`src/rtl/lc3b_muldiv_pkg.sv`:
```
// rtl/lc3b_muldiv_pkg.sv - shared types for the iterative multiply/divide unit
package lc3b_muldiv_pkg;

    typedef enum logic [1:0] {
        md_idle,
        md_run,
        md_done
    } lc3b_muldiv_state;

    typedef enum logic {
        md_mul,
        md_div
    } lc3b_muldiv_op;

endpackage

```
`src/rtl/lc3b_muldiv_step.sv`:
```
// rtl/lc3b_muldiv_step.sv - one combinational shift-add / restoring-divide iteration
module lc3b_muldiv_step
    import lc3b_muldiv_pkg::*;
#(
    parameter int WIDTH = 16
) (
    input  lc3b_muldiv_op      op,
    input  logic [2*WIDTH-1:0] acc_in,
    input  logic [WIDTH-1:0]   operand,
    output logic [2*WIDTH-1:0] acc_out,
    output logic               q_bit
);

    // Multiply: acc = {partial product high, remaining multiplier bits}, LSB first.
    // Divide:   acc = {partial remainder, remaining dividend bits}, MSB first;
    //           the quotient bit is shifted in by the caller through q_bit.
    logic [WIDTH:0] mul_sum;
    logic [WIDTH:0] div_trial;

    // Single iteration of the selected operation
    always_comb begin
        mul_sum   = {1'b0, acc_in[2*WIDTH-1:WIDTH]}
                  + (acc_in[0] ? {1'b0, operand} : {(WIDTH+1){1'b0}});
        // Shifted remainder can need WIDTH+1 bits; a set top bit of the
        // difference means the trial subtraction borrowed.
        div_trial = acc_in[2*WIDTH-1:WIDTH-1] - {1'b0, operand};
        acc_out   = '0;
        q_bit     = 1'b0;
        if (op == md_mul) begin
            acc_out = {mul_sum, acc_in[WIDTH-1:1]};
        end else begin
            q_bit = ~div_trial[WIDTH];
            if (q_bit) begin
                acc_out = {div_trial[WIDTH-1:0], acc_in[WIDTH-2:0], 1'b0};
            end else begin
                acc_out = {acc_in[2*WIDTH-2:0], 1'b0};
            end
        end
    end

endmodule

```
`src/rtl/lc3b_muldiv.sv`:
```
// rtl/lc3b_muldiv.sv - iterative unsigned multiply/divide unit with pipeline stall
module lc3b_muldiv
    import lc3b_muldiv_pkg::*;
#(
    parameter int WIDTH = 16
) (
    input  logic             clk,
    input  logic             reset_n,
    input  logic             start,
    input  logic             mult_op,
    input  logic             div_op,
    input  logic [WIDTH-1:0] a,
    input  logic [WIDTH-1:0] b,
    input  logic             flush,
    output logic             busy,
    output logic             stall,
    output logic             done,
    output logic [WIDTH-1:0] result,
    output logic [WIDTH-1:0] remainder
);

    localparam int CW = (WIDTH > 1) ? $clog2(WIDTH) : 1;
    localparam logic [CW-1:0] COUNT_INIT = CW'(WIDTH - 1);

    lc3b_muldiv_state   state_q, state_d;
    lc3b_muldiv_op      op_q, op_d;
    logic [CW-1:0]      count_q, count_d;
    logic [2*WIDTH-1:0] acc_q, acc_d;
    logic [WIDTH-1:0]   opnd_q, opnd_d;
    logic [WIDTH-1:0]   result_q, result_d;
    logic [WIDTH-1:0]   remainder_q, remainder_d;

    logic               accept;
    logic               div_by_zero;
    lc3b_muldiv_op      new_op;
    logic [2*WIDTH-1:0] step_acc;
    logic               step_q;

    // A start is taken only from IDLE, with a real op, and not while squashed
    assign accept      = (state_q == md_idle) & start & (mult_op | div_op) & ~flush;
    assign new_op      = mult_op ? md_mul : md_div;
    assign div_by_zero = (new_op == md_div) && (b == '0);

    lc3b_muldiv_step #(
        .WIDTH (WIDTH)
    ) u_step (
        .op      (op_q),
        .acc_in  (acc_q),
        .operand (opnd_q),
        .acc_out (step_acc),
        .q_bit   (step_q)
    );

    // State register
    always_ff @(posedge clk or negedge reset_n) begin
        if (!reset_n) begin
            state_q <= md_idle;
        end else begin
            state_q <= state_d;
        end
    end

    // Next-state: divide by zero short-circuits straight to DONE
    always_comb begin
        state_d = state_q;
        case (state_q)
            md_idle: begin
                if (accept) begin
                    state_d = div_by_zero ? md_done : md_run;
                end
            end
            md_run: begin
                if (flush) begin
                    state_d = md_idle;
                end else if (count_q == '0) begin
                    state_d = md_done;
                end
            end
            md_done: state_d = md_idle;
            default: state_d = md_idle;
        endcase
    end

    // Outputs: stall covers the accepting cycle combinationally, then RUN
    always_comb begin
        busy  = (state_q == md_run) || (state_q == md_done);
        stall = accept || (state_q == md_run);
        done  = (state_q == md_done) && !flush;
    end

    // Datapath next values: load on accept, iterate in RUN, capture on last step
    always_comb begin
        op_d        = op_q;
        opnd_d      = opnd_q;
        acc_d       = acc_q;
        count_d     = count_q;
        result_d    = result_q;
        remainder_d = remainder_q;
        case (state_q)
            md_idle: begin
                if (accept) begin
                    op_d    = new_op;
                    opnd_d  = b;
                    acc_d   = {{WIDTH{1'b0}}, a};
                    count_d = COUNT_INIT;
                    if (div_by_zero) begin
                        result_d    = '1;
                        remainder_d = a;
                    end
                end
            end
            md_run: begin
                if (!flush) begin
                    acc_d = step_acc;
                    if (op_q == md_div) begin
                        acc_d[0] = step_q;
                    end
                    count_d = count_q - 1'b1;
                    if (count_q == '0) begin
                        count_d     = '0;
                        result_d    = acc_d[WIDTH-1:0];
                        remainder_d = acc_d[2*WIDTH-1:WIDTH];
                    end
                end
            end
            default: ;
        endcase
    end

    // Datapath registers
    always_ff @(posedge clk or negedge reset_n) begin
        if (!reset_n) begin
            op_q        <= md_mul;
            opnd_q      <= '0;
            acc_q       <= '0;
            count_q     <= '0;
            result_q    <= '0;
            remainder_q <= '0;
        end else begin
            op_q        <= op_d;
            opnd_q      <= opnd_d;
            acc_q       <= acc_d;
            count_q     <= count_d;
            result_q    <= result_d;
            remainder_q <= remainder_d;
        end
    end

    assign result    = result_q;
    assign remainder = remainder_q;

endmodule

```
`config.mk`:
```
export PLATFORM = ihp-sg13g2
export DESIGN_NAME = lc3b_muldiv
export DESIGN_NICKNAME = d
export VERILOG_FILES = /design/src/rtl/lc3b_muldiv_pkg.sv /design/src/rtl/lc3b_muldiv_step.sv /design/src/rtl/lc3b_muldiv.sv
export SDC_FILE = /design/constraint.sdc
export NUM_CORES = 1
export LEC_CHECK = 0
export BUFFER_PORTS_ARGS = -buffer_cell sg13g2_buf_4
export CORE_AREA = 22 22 138 199
export CTS_CLUSTER_DIAMETER = 80
export DETAILED_ROUTE_END_ITERATION = 8
export DIE_AREA = 0 0 160 221
export GPL_TIMING_DRIVEN = 0
export PLACE_DENSITY = 0.77
export SYNTH_ARGS = -nofsm -noshare
export SYNTH_HDL_FRONTEND = slang
export SYNTH_SLANG_ARGS = --single-unit
```
`constraint.sdc`:
```
create_clock -name clk -period 4.9 [get_ports clk]
set_input_delay 1.47 -clock clk [delete_from_list [all_inputs] [get_ports clk]]
set_output_delay 1.47 -clock clk [all_outputs]
set_load 0.005 [all_outputs]
```
* Word level (Yosys, flattened, before mapping)
Cells that the tools add are included.
Word-level totals: logic and storage cells 63, input port bits 38, bits in registers 87, output and inout bits 35
Cells by class: equality and inequality tests 7, add/subtract/negate cells 3, bitwise operators 6, reduce and logical (&&, ||, !) cells 13, mux-type cells 27
Operators by type and width (count):
- 16-bit two-way mux | 9
- 32-bit two-way mux | 4
- 16-bit one-hot mux with 2 select lines | 2
- 32-bit one-hot mux with 2 select lines | 1
- 16-bit by 17-bit adder with 17-bit output | 1
- 17-bit by 16-bit subtractor with 17-bit output | 1
- 16-bit zero test | 1
- 4-bit two-way mux | 3
- 2-bit two-way mux | 4
- 2-bit != test, second input constant | 4
- 4-bit one-hot mux with 2 select lines | 1
- 5-bit AND reduction | 1
- 4-bit zero test | 1
- 2-bit one-hot mux with 2 select lines | 1
- 2-bit AND reduction | 2
- 4-bit by 1-bit subtractor with 4-bit output, second input constant | 1
- 1-bit bitwise AND | 3
- 3-bit != test, second input constant | 1
- 3-bit AND reduction | 1
- 2-bit by 1-bit equality test with 1-bit output, second input constant | 1
- 2-bit equality test, second input constant | 1
- 1-bit logical AND | 2
- 2-bit zero test | 1
- 1-bit logical OR | 2
- other kinds (5) | 7

* Depth between registers and ports, before layout
Gate-level depths: netlist of the first run.
depth after elaboration 7, depth in mapped cells 14, mapped depth without buffers 10

* Hierarchy
From an unflattened synthesis of the first run, not the netlist that was laid out.
Second synthesis, totals: cells, all modules 872, area, all modules 12869.2 µm²
Modules (own cells, without submodules):
- lc3b_muldiv | instances 1, area an instance 7206.8 µm², cells an instance 345
- lc3b_muldiv_step | instances 1, area an instance 5662.4 µm², cells an instance 527

* Least setup slack after synthesis of the first run
No wires, ideal clock.
kind input to output, start in start, end out stall, cell stages on the path 6, data required time 3.430 ns, path slack 1.310 ns, arrival 2.120 ns, cell sequence inv_1 nor4_1 nand2b_1 buf_1 buf_1 nand2_1
Between the ends: cells in the longest elaborated chain, start to end 4
RTL lines:
- start, declared | RTL line lc3b_muldiv.sv:9 | input logic start,
- 1-bit bitwise AND (3 in a row) | RTL line lc3b_muldiv.sv:40 | assign accept = (state_q == md_idle) & start & (mult_op | div_op) & ~flush;
- 1-bit logical OR | RTL line lc3b_muldiv.sv:87 | stall = accept || (state_q == md_run);
- end, declared | RTL line lc3b_muldiv.sv:16 | output logic stall,
No other way between the ends.

* Worst setup path in the final report of the first run
start in mult_op, end out stall
Between the ends: cells in the longest elaborated chain, start to end 4
RTL lines:
- start, declared | RTL line lc3b_muldiv.sv:10 | input logic mult_op,
- 1-bit bitwise OR | RTL line lc3b_muldiv.sv:40
- 1-bit bitwise AND (2 in a row) | RTL line lc3b_muldiv.sv:40
- 1-bit logical OR | RTL line lc3b_muldiv.sv:87
No other way between the ends.

==> results of run 1 <==
final timing paths:
path                                     startpoint  slack, ns  cells past startpoint                  endpoint
setup / recovery                            mult_op       0.58                      9                     stall
hold / removal             remainder[0]$_DFFE_PN0P_       0.29                      2  remainder[0]$_DFFE_PN0P_
setup reg to reg              acc_q[25]$_DFFE_PN0P_       1.73                     18     acc_q[27]$_DFFE_PN0P_
hold reg to reg            remainder[0]$_DFFE_PN0P_       0.29                      2  remainder[0]$_DFFE_PN0P_
max in group asynchronous                   reset_n       2.88                      4    result[12]$_DFFE_PN0P_
min in group asynchronous                   reset_n       1.55                      2     opnd_q[9]$_DFFE_PN0P_
layout make-up:
cell class | count | area [sq um]
fill | 1000 | 5850
timing repair buffer | 148 | 1600
multi-input combinational | 658 | 6650
sequential | 87 | 4260
clock inverter | 9 | 49.0
inverter | 41 | 223
buffer | 80 | 737
clock buffer | 17 | 749
through the flow:
stage          hold slack, ns  total power, mW  cell area, sq um  instances  util, %
4_1_cts                 0.293             4.01             14300       1040     70.9
6_report                0.295             4.04             14300       1040     70.9
5_1_grt                 0.319             4.26             14300       1040     70.9
2_1_floorplan           0.270             2.63             11900        866        -
3_3_place_gp            0.284             3.11             12900        938     64.2
3_5_place_dp            0.283             3.26             13500       1014     66.9
routing by layer:
layer / global-route usage [%] / part of all wire [%] / vias up
Metal4: 1.97 / 12 / 7
Metal1: - / - / 3395
Metal2: 33.3 / 48 / 3448
Metal3: 17.1 / 40 / 520
Metal5: 0 / 0.10 / -
registers in the layout, indices dropped and copies added, names as in the netlist:
name / count
op_q: 1
state_q: 2
result: 16
opnd_q: 16
count_q: 4
acc_q: 32
remainder: 16
cell families (layout without fill, tap and decap cells):
family / count (synthesis) / count (layout)
AOI/OAI and AO/OA: 218 / 218
DFF: 87 / 87
xor gates and xnor gates: 46 / 46
muxes: 33 / 33
and+or+nand+nor: 361 / 361
buffers and inverters: 121 / 295
worst min-delay path, cell delays in order, from the launching register on:
cell	delay [ns]
sg13g2_dfrbpq_1	0.18
sg13g2_nand2_1	0.04
sg13g2_o21ai_1	0.04
synth_stat cells (all sizes together), types with 13 or more instances:
| cell type | instances | share of area, % |
|---|---|---|
| dfrbpq | 87 | 36 |
| nor4 | 15 | 1.5 |
| xnor2 | 37 | 4.5 |
| nor2b | 14 | 1.1 |
| nand2b | 30 | 2.3 |
| buf | 80 | 6.2 |
| and3 | 13 | 1.4 |
| a221oi | 16 | 2.0 |
| mux2 | 33 | 5.0 |
| a22oi | 14 | 1.3 |
| nor2 | 53 | 3.2 |
| inv | 41 | 1.9 |
| a21o | 29 | 3.1 |
| and2 | 17 | 1.3 |
| nand4 | 22 | 2.0 |
| nand3 | 43 | 3.3 |
| a21oi | 54 | 4.2 |
| o21ai | 105 | 8.0 |
| nand2 | 111 | 6.8 |
| nor3 | 18 | 1.4 |
power groups by stage:
stage / sequential [mW] / combinational (mW) / clock [mW]
after floorplan: 1.43 / 1.20 / 0
after global placement: 1.45 / 1.66 / 0
after detailed placement: 1.46 / 1.80 / 0
after CTS: 1.45 / 1.81 / 0.745
after global routing: 1.48 / 2.01 / 0.775
final: 1.45 / 1.84 / 0.741
==> metrics list, run 1 <==
* Post-layout min period: 4.32 ns
- Setup violations remaining at the end of the flow were counted as 0.
* Worst Path Class, Setup: in2out
* Num ports: 73
- Summed over all layers, the routed wires come to about 32 mm.
- Ratio of total power to cell area: 283 mW/mm^2
* Most numerous cell on the critical path: sg13g2_buf_1
- At the end of routability-driven placement, the weighted congestion stood at between 0.5 and 0.6.
- Final Hold Vio Count: 0
- Power spent charging and discharging nets: ~1.4 mW
* Count of max-cap constraint violations: 0
- IR analysis of the VDD net gives a maximum drop of between 6 and 7 mV.
* Cell type of the slowest stage on the worst timing path: sg13g2_buf_1
- CTS tree: built
* Number of distinct library cells after synthesis: 34
* Crit path required time: 3.43 ns
* Average wire per standard cell: 30.9 microns
- Across the routed clock network, the largest skew measured is 0.00555 ns.
- Leakage power total: 459 nW
- Portion of total power attributed to sequential cells: 36.0%
* Outcome: finished, violations left
- Once the clock tree was built, the setup fixing pass inserted 0 buffers.
* Number of antenna repair diodes: 0
* Via count of the routed design: 7370
- The number of hold buffers added after CTS was 0.
* Number of buffers created by CTS: 17
* Routed Metal3 length: 12.9 mm
- In this run the clock root is driven by a sg13g2_buf_8.
- The number of antenna violations at the first check in global routing was 0.
* Clock Tree Buf Depth: 2
* Kind of start point of the critical path: primary input
- Count of buffer and inverter cells on the critical path: 6
- Setup repair after global routing left no endpoint under its margin.
* Relative slew slack: 83.2%
- Most frequent standard cell in the layout excluding fill and tap cells: sg13g2_buf_1
- Comb pwr share: between 40% and 50%
- Entering global routing, the biggest net connects 17 pins.
* Depth of the CTS H-tree: 4
- The die is around 220 microns tall.
- Slew of the pin with the lowest slew margin: ~0.42 ns
- Of the cells placed in the final design, the portion with a size suffix greater than 1 is 11.3%.
- Tap Cells: 0
* Delay-heaviest family, CP: buffers and inverters
* Cell count after synthesis: between 800 and 900
- Fraction of power spent switching nets: about a third
* Max-slew violation count: 0
* Number of global-route vias before repair: 6961
* I/O Buffers: 72
* Simple-Gate Fraction of Synth Area: approximately a quarter
- Horizontal extent of the die: between 150 and 200 microns
* Synthesized netlist net count: 904
- CP arrival: 2.85 ns
- Remaining DRCs: 0
- Violations in the final reports: max-fanout violations
- The first global-routing pass estimated 49.4 mm of wire.
* Total routing resource utilization after global routing: 12.5%
- Relative to the synthesized area, the layout overhead comes to 20.2%.
- In this run the remaining antenna-violating nets after routing total 0.
- Standard-cell row count: 46
- For this run, the number of Yosys warnings is 1.
* Place WS: approximately 0.6 ns
- The worst setup path is captured at a primary output.
- Dominant combinational cell family by area after synthesis: simple AND/OR/NAND/NOR gates
- After clock tree synthesis, the clock-pin slew on the worst setup and hold paths is roughly 0.03 ns.
- The HPWL after detailed placement is about 26 mm.
- Metal2 wire length: 15.3 mm
- Final worst setup slack: 0.579 ns
- Of all nets on the critical path, the largest fanout is 8.
- Top achievable clock speed: 231 MHz
* Synthesis-stage register bit count: 87
- Commonest cells after routing, fill and taps aside: 133 x sg13g2_buf_1, 111 x sg13g2_nand2_1, 105 x sg13g2_o21ai_1, 87 x sg13g2_dfrbpq_1, 77 x sg13g2_buf_4
* Metal4 routed wirelength: 3.90 mm
- Post-synthesis sequential area ratio: 35.9%
- Core region area: 0.0201 sq mm
* Final net count: between 1000 and 1500
- Clock latency on the worst-skew pair, taken at its later pin, is 0.30 ns.
- Dividing the detail-routed via count by the number of cells gives 7.09.
- The average instance in the mapped netlist occupies about 14 sq um.
* Starting DRC count in detailed routing: 654
- The number of max-fanout violations in the final report was 1.
* Xor/xnor cell area share of the yosys netlist: 5.63%
* Share of power burned in the clock network: between 10% and 20%
- Critical Path, Cell by Cell: buf_4 > nor2_1 > nand2b_1 > buf_1 > buf_1 > buf_1 > buf_1 > nand2_1 > buf_4
- Internal power summed over all cells: between 2 and 3 mW
- Pre-antenna DRT Iters: 5
- Compound-Gate Fraction of Synth Area: 18.6%
- Multiplexer cells account for 5.05% of the synthesized area.
- Overflow left after global routing: 0
- For this configuration, the core starts out at a cell density of 59.0%.
- Clk sink count: 87
* Hold Path Class: reg2reg
- Post-cts resize count: 0
- The final critical path takes up 88.2% of the cycle.
- The largest single stage delay on the critical path is 0.30 ns.
- For the final routed database, the setup TNS stands at 0 ns.
* Die Area: 0.0354 sq mm
- Syn Std Cell Area: 0.0119 sq mm
- Among all flip-flop cells after synthesis, the most frequent one is sg13g2_dfrbpq_1.
No activity file was read; power rests on OpenSTA's default activity.
==> run 2, diff against run 1 <==
--- a/config.mk
+++ b/config.mk
@@ -5,13 +5,13 @@
 export SDC_FILE = /design/constraint.sdc
 export NUM_CORES = 1
 export LEC_CHECK = 0
-export BUFFER_PORTS_ARGS = -buffer_cell sg13g2_buf_4
 export CORE_AREA = 22 22 138 199
 export CTS_CLUSTER_DIAMETER = 80
 export DETAILED_ROUTE_END_ITERATION = 8
 export DIE_AREA = 0 0 160 221
+export DONT_BUFFER_PORTS = 1
 export GPL_TIMING_DRIVEN = 0
-export PLACE_DENSITY = 0.77
+export PLACE_DENSITY_LB_ADDON = 0.15
 export SYNTH_ARGS = -nofsm -noshare
 export SYNTH_HDL_FRONTEND = slang
 export SYNTH_SLANG_ARGS = --single-unit
==> run 2 against run 1 <==
Compared with the run above:
- the run still ends with max-fanout violations unresolved
- via count fell by 7.7%
- hold slack better by 0.0033 ns
- fmax is 3.2% higher
- die area did not move
- critical path depth fell by 1
- worst setup slack better by 0.14 ns
- first-iteration DRC count is 15% lower
- critical path type unchanged
==> metrics list, run 2 (same netlist as run 1, synthesis figures left out) <==
* Estimated wirelength of the detail-placed design: approximately 25 mm
- R2r setup slk: between 1.5 and 2 ns
- Registers are responsible for 38.1% of the overall power.
- Clock-pin slew was measured on the worst setup and hold paths at 0.03 ns.
- The via count of the first global-routing pass is approximately 6500.
* Depth of the CTS H-tree: 4
- # fillers: 1042
* Pre-antenna DRT Iters: 4
* Gp weighted congestion: 0.526
* Kind of start point of the critical path: primary input
* Remaining DRCs: 0
- For this block, the routed nets add up to 30.8 mm of wire.
- In the final layout, flip-flops and latches occupy roughly 0.0043 sq mm.
- On the worst path, the slowest cell contributes a delay of 0.25 ns.
- Measured against its own limit, the worst slew margin works out to 82.0%.
- Post-layout min period: ~4.2 ns
- Total routing resource utilization after global routing: between 10% and 20%
- Clock latency of the later-clocked register in the worst-skew pair: 0.30 ns
- Fraction of power spent switching nets: 35.0%
* Final worst setup slack: just over 0.7 ns
- Post-cts resize count: 0
* Count of buffer and inverter cells on the critical path: 5
* WP depth: 8
* Clk sink count: 87
- The worst register-to-register path begins at acc_q[25]$_DFFE_PN0P_.
* Standard-cell row count: 46
- For this design the ratio of total power to cell area is 295 mW/mm^2.
- The clock arrives with 0.00585 ns of skew.
- The clock network accounts for roughly a fifth of the total power.
- Starting density of the core: 59.0%
- In this run the clock root is driven by a sg13g2_buf_8.
* Hold Path Class: reg2reg
- From synthesis to final layout, the design area changed by 10.5%.
* Max-slew violation count: 0
- Final Hold Vio Count: 0
- Following the worst setup path forward leads to its endpoint at stall.
* Worst Min Path Start: acc_q[13]$_DFFE_PN0P_
- In this run the power spent charging and discharging nets is 1.35 mW.
* Register with the most flip-flops: acc_q
- Number of buffers created by CTS: 17
* I/O Buffers: 0
- Final net count: 984
- 0 antenna diodes ended up in the layout.
- Cell internal power was estimated by the tool at about 2.5 mW.
- Number of max-fanout violations in the final report: 1
* Number of setup violations in the final report: 0
- In the routed layout, each cell is associated on average with a via count of 7.14.
- Place WS: 0.717 ns
- Setup repair after global routing left no endpoint under its margin.
- Static timing analysis puts the maximum clock frequency at between 200 and 250 MHz.
* Most frequent standard cell in the layout excluding fill and tap cells: sg13g2_buf_1
- Global-route wire length before repair: 47.0 mm
* Leakage power total: 514 nW
- The critical path starts at start.
* Critical Path, Cell by Cell: inv_1 > nor4_1 > nand2b_1 > buf_1 > buf_1 > buf_1 > buf_1 > nand2_1
* Worst Path Class, Setup: in2out
- The slowest stage of the critical path belongs to the cell sg13g2_buf_1.
* Max reg flops: 32
- Ratio of final minimum period to clock period: 85.4%
- Summed over all failing endpoints, the final setup total negative slack is 0 ns.
- The die is approximately 160 microns wide.
- Worst-case reg-to-reg path depth: 18
- Tap Cells: 0
- Die height: 221 microns
- Slew of the pin with the lowest slew margin: 0.451 ns
* Via count of the routed design: 6803
* Footprint of the multi-input gates: 0.00665 sq mm
* CTS tree: built
- Number of hold buffers added after cts: 0
- In this run the standard cell core region covers approximately 0.020 sq mm.
- Endpoint of the worst-slack reg-to-reg timing path: remainder[8]$_DFFE_PN0P_
* Initial antenna violation count: 0
* Clock Tree Buf Depth: 2
* Overflow left after global routing: 0
- The cell family contributing the most delay on the critical path is buffers and inverters.
- Crit. End Element: primary output
- Num ports: 73
- STA puts the critical path data arrival time at 2.71 ns.
- Comb pwr share: 42.9%
- Fraction of layout instances using a drive strength above 1: a little under 5%
- Starting DRC count in detailed routing: around 550
- The checks that failed: max-fanout violations.
- In this run the remaining antenna-violating nets after routing total 0.
* Count of max-cap constraint violations: 0
* Maximum net fanout on the critical path: 8
- Entering global routing, the biggest net connects 88 pins.
* Average wire per standard cell: about 32 microns
- Most numerous cell on the critical path: sg13g2_buf_1
- Commonest cells after routing, fill and taps aside: 118 x sg13g2_buf_1, 111 x sg13g2_nand2_1, 105 x sg13g2_o21ai_1, 87 x sg13g2_dfrbpq_1, 53 x sg13g2_nor2_1
- The flow ran to the end, but the final reports show violations.
- Crit path required time: 3.43 ns
- The worst-case IR drop observed on VDD is about 4.5 mV.
* Post-CTS setup-driven buffer insertion count: 0
- Die Area: 0.0354 sq mm
==> run 2: cell types whose count changed in the layout (fill, tap and decap cells not counted) <==
cell and delta:
sg13g2_buf_1 -15, sg13g2_buf_4 -72
==> run 2: cell type report <==
type	count	share of cell area, %
Clock buffer	17	5.72
Timing Repair Buffer	61	3.38
Inverter	41	1.70
Buffer	80	5.62
Multi-Input combinational cell	658	50.7
Sequential cell	87	32.5
Clock inverter	9	0.374
==> run 2: stage by stage <==
stage	hold WS, ns	cells	total power [mW]	utilization, %	instance area, sq um
global route	0.316	953	4.08	65.2	13100
finish	0.298	953	3.86	65.2	13100
CTS	0.299	953	3.84	65.2	13100
global placement	0.288	866	2.95	59.0	11900
floorplan	0.270	866	2.63	-	11900
detailed placement	0.290	927	3.10	61.2	12300
==> run 2: power by group through the flow <==
stage / logic, mW / registers (mW) / clock network [mW]
finish: 1.66 / 1.47 / 0.736
global route: 1.81 / 1.50 / 0.767
CTS: 1.63 / 1.48 / 0.740
detailed placement: 1.61 / 1.48 / 0
global placement: 1.48 / 1.48 / 0
floorplan: 1.20 / 1.43 / 0
==> run 2: worst min-delay path by stage <==
stage                                     endpoint  slack [ns]  cells after the start
after floorplan           remainder[0]$_DFFE_PN0P_        0.27                      2
after global placement       acc_q[12]$_DFFE_PN0P_        0.29                      2
after detailed placement      acc_q[9]$_DFFE_PN0P_        0.29                      2
after CTS                     acc_q[9]$_DFFE_PN0P_        0.30                      2
after global routing          acc_q[9]$_DFFE_PN0P_        0.32                      2
final                        acc_q[13]$_DFFE_PN0P_        0.30                      2
==> run 2: worst min-delay path: cells and delay by family (launching register included) <==
family | cells | cell delay [ns]
and+or+nand+nor | 1 | 0.04
AOI/OAI and AO/OA | 1 | 0.04
DFF | 1 | 0.19
==> run 2: routing by layer <==
metal	global-route usage, %	wire, microns	vias up
Metal1	-	-	3220
Metal5	0	21	-
Metal2	31.6	14900	3154
Metal4	2.14	3660	3
Metal3	16.2	12300	426
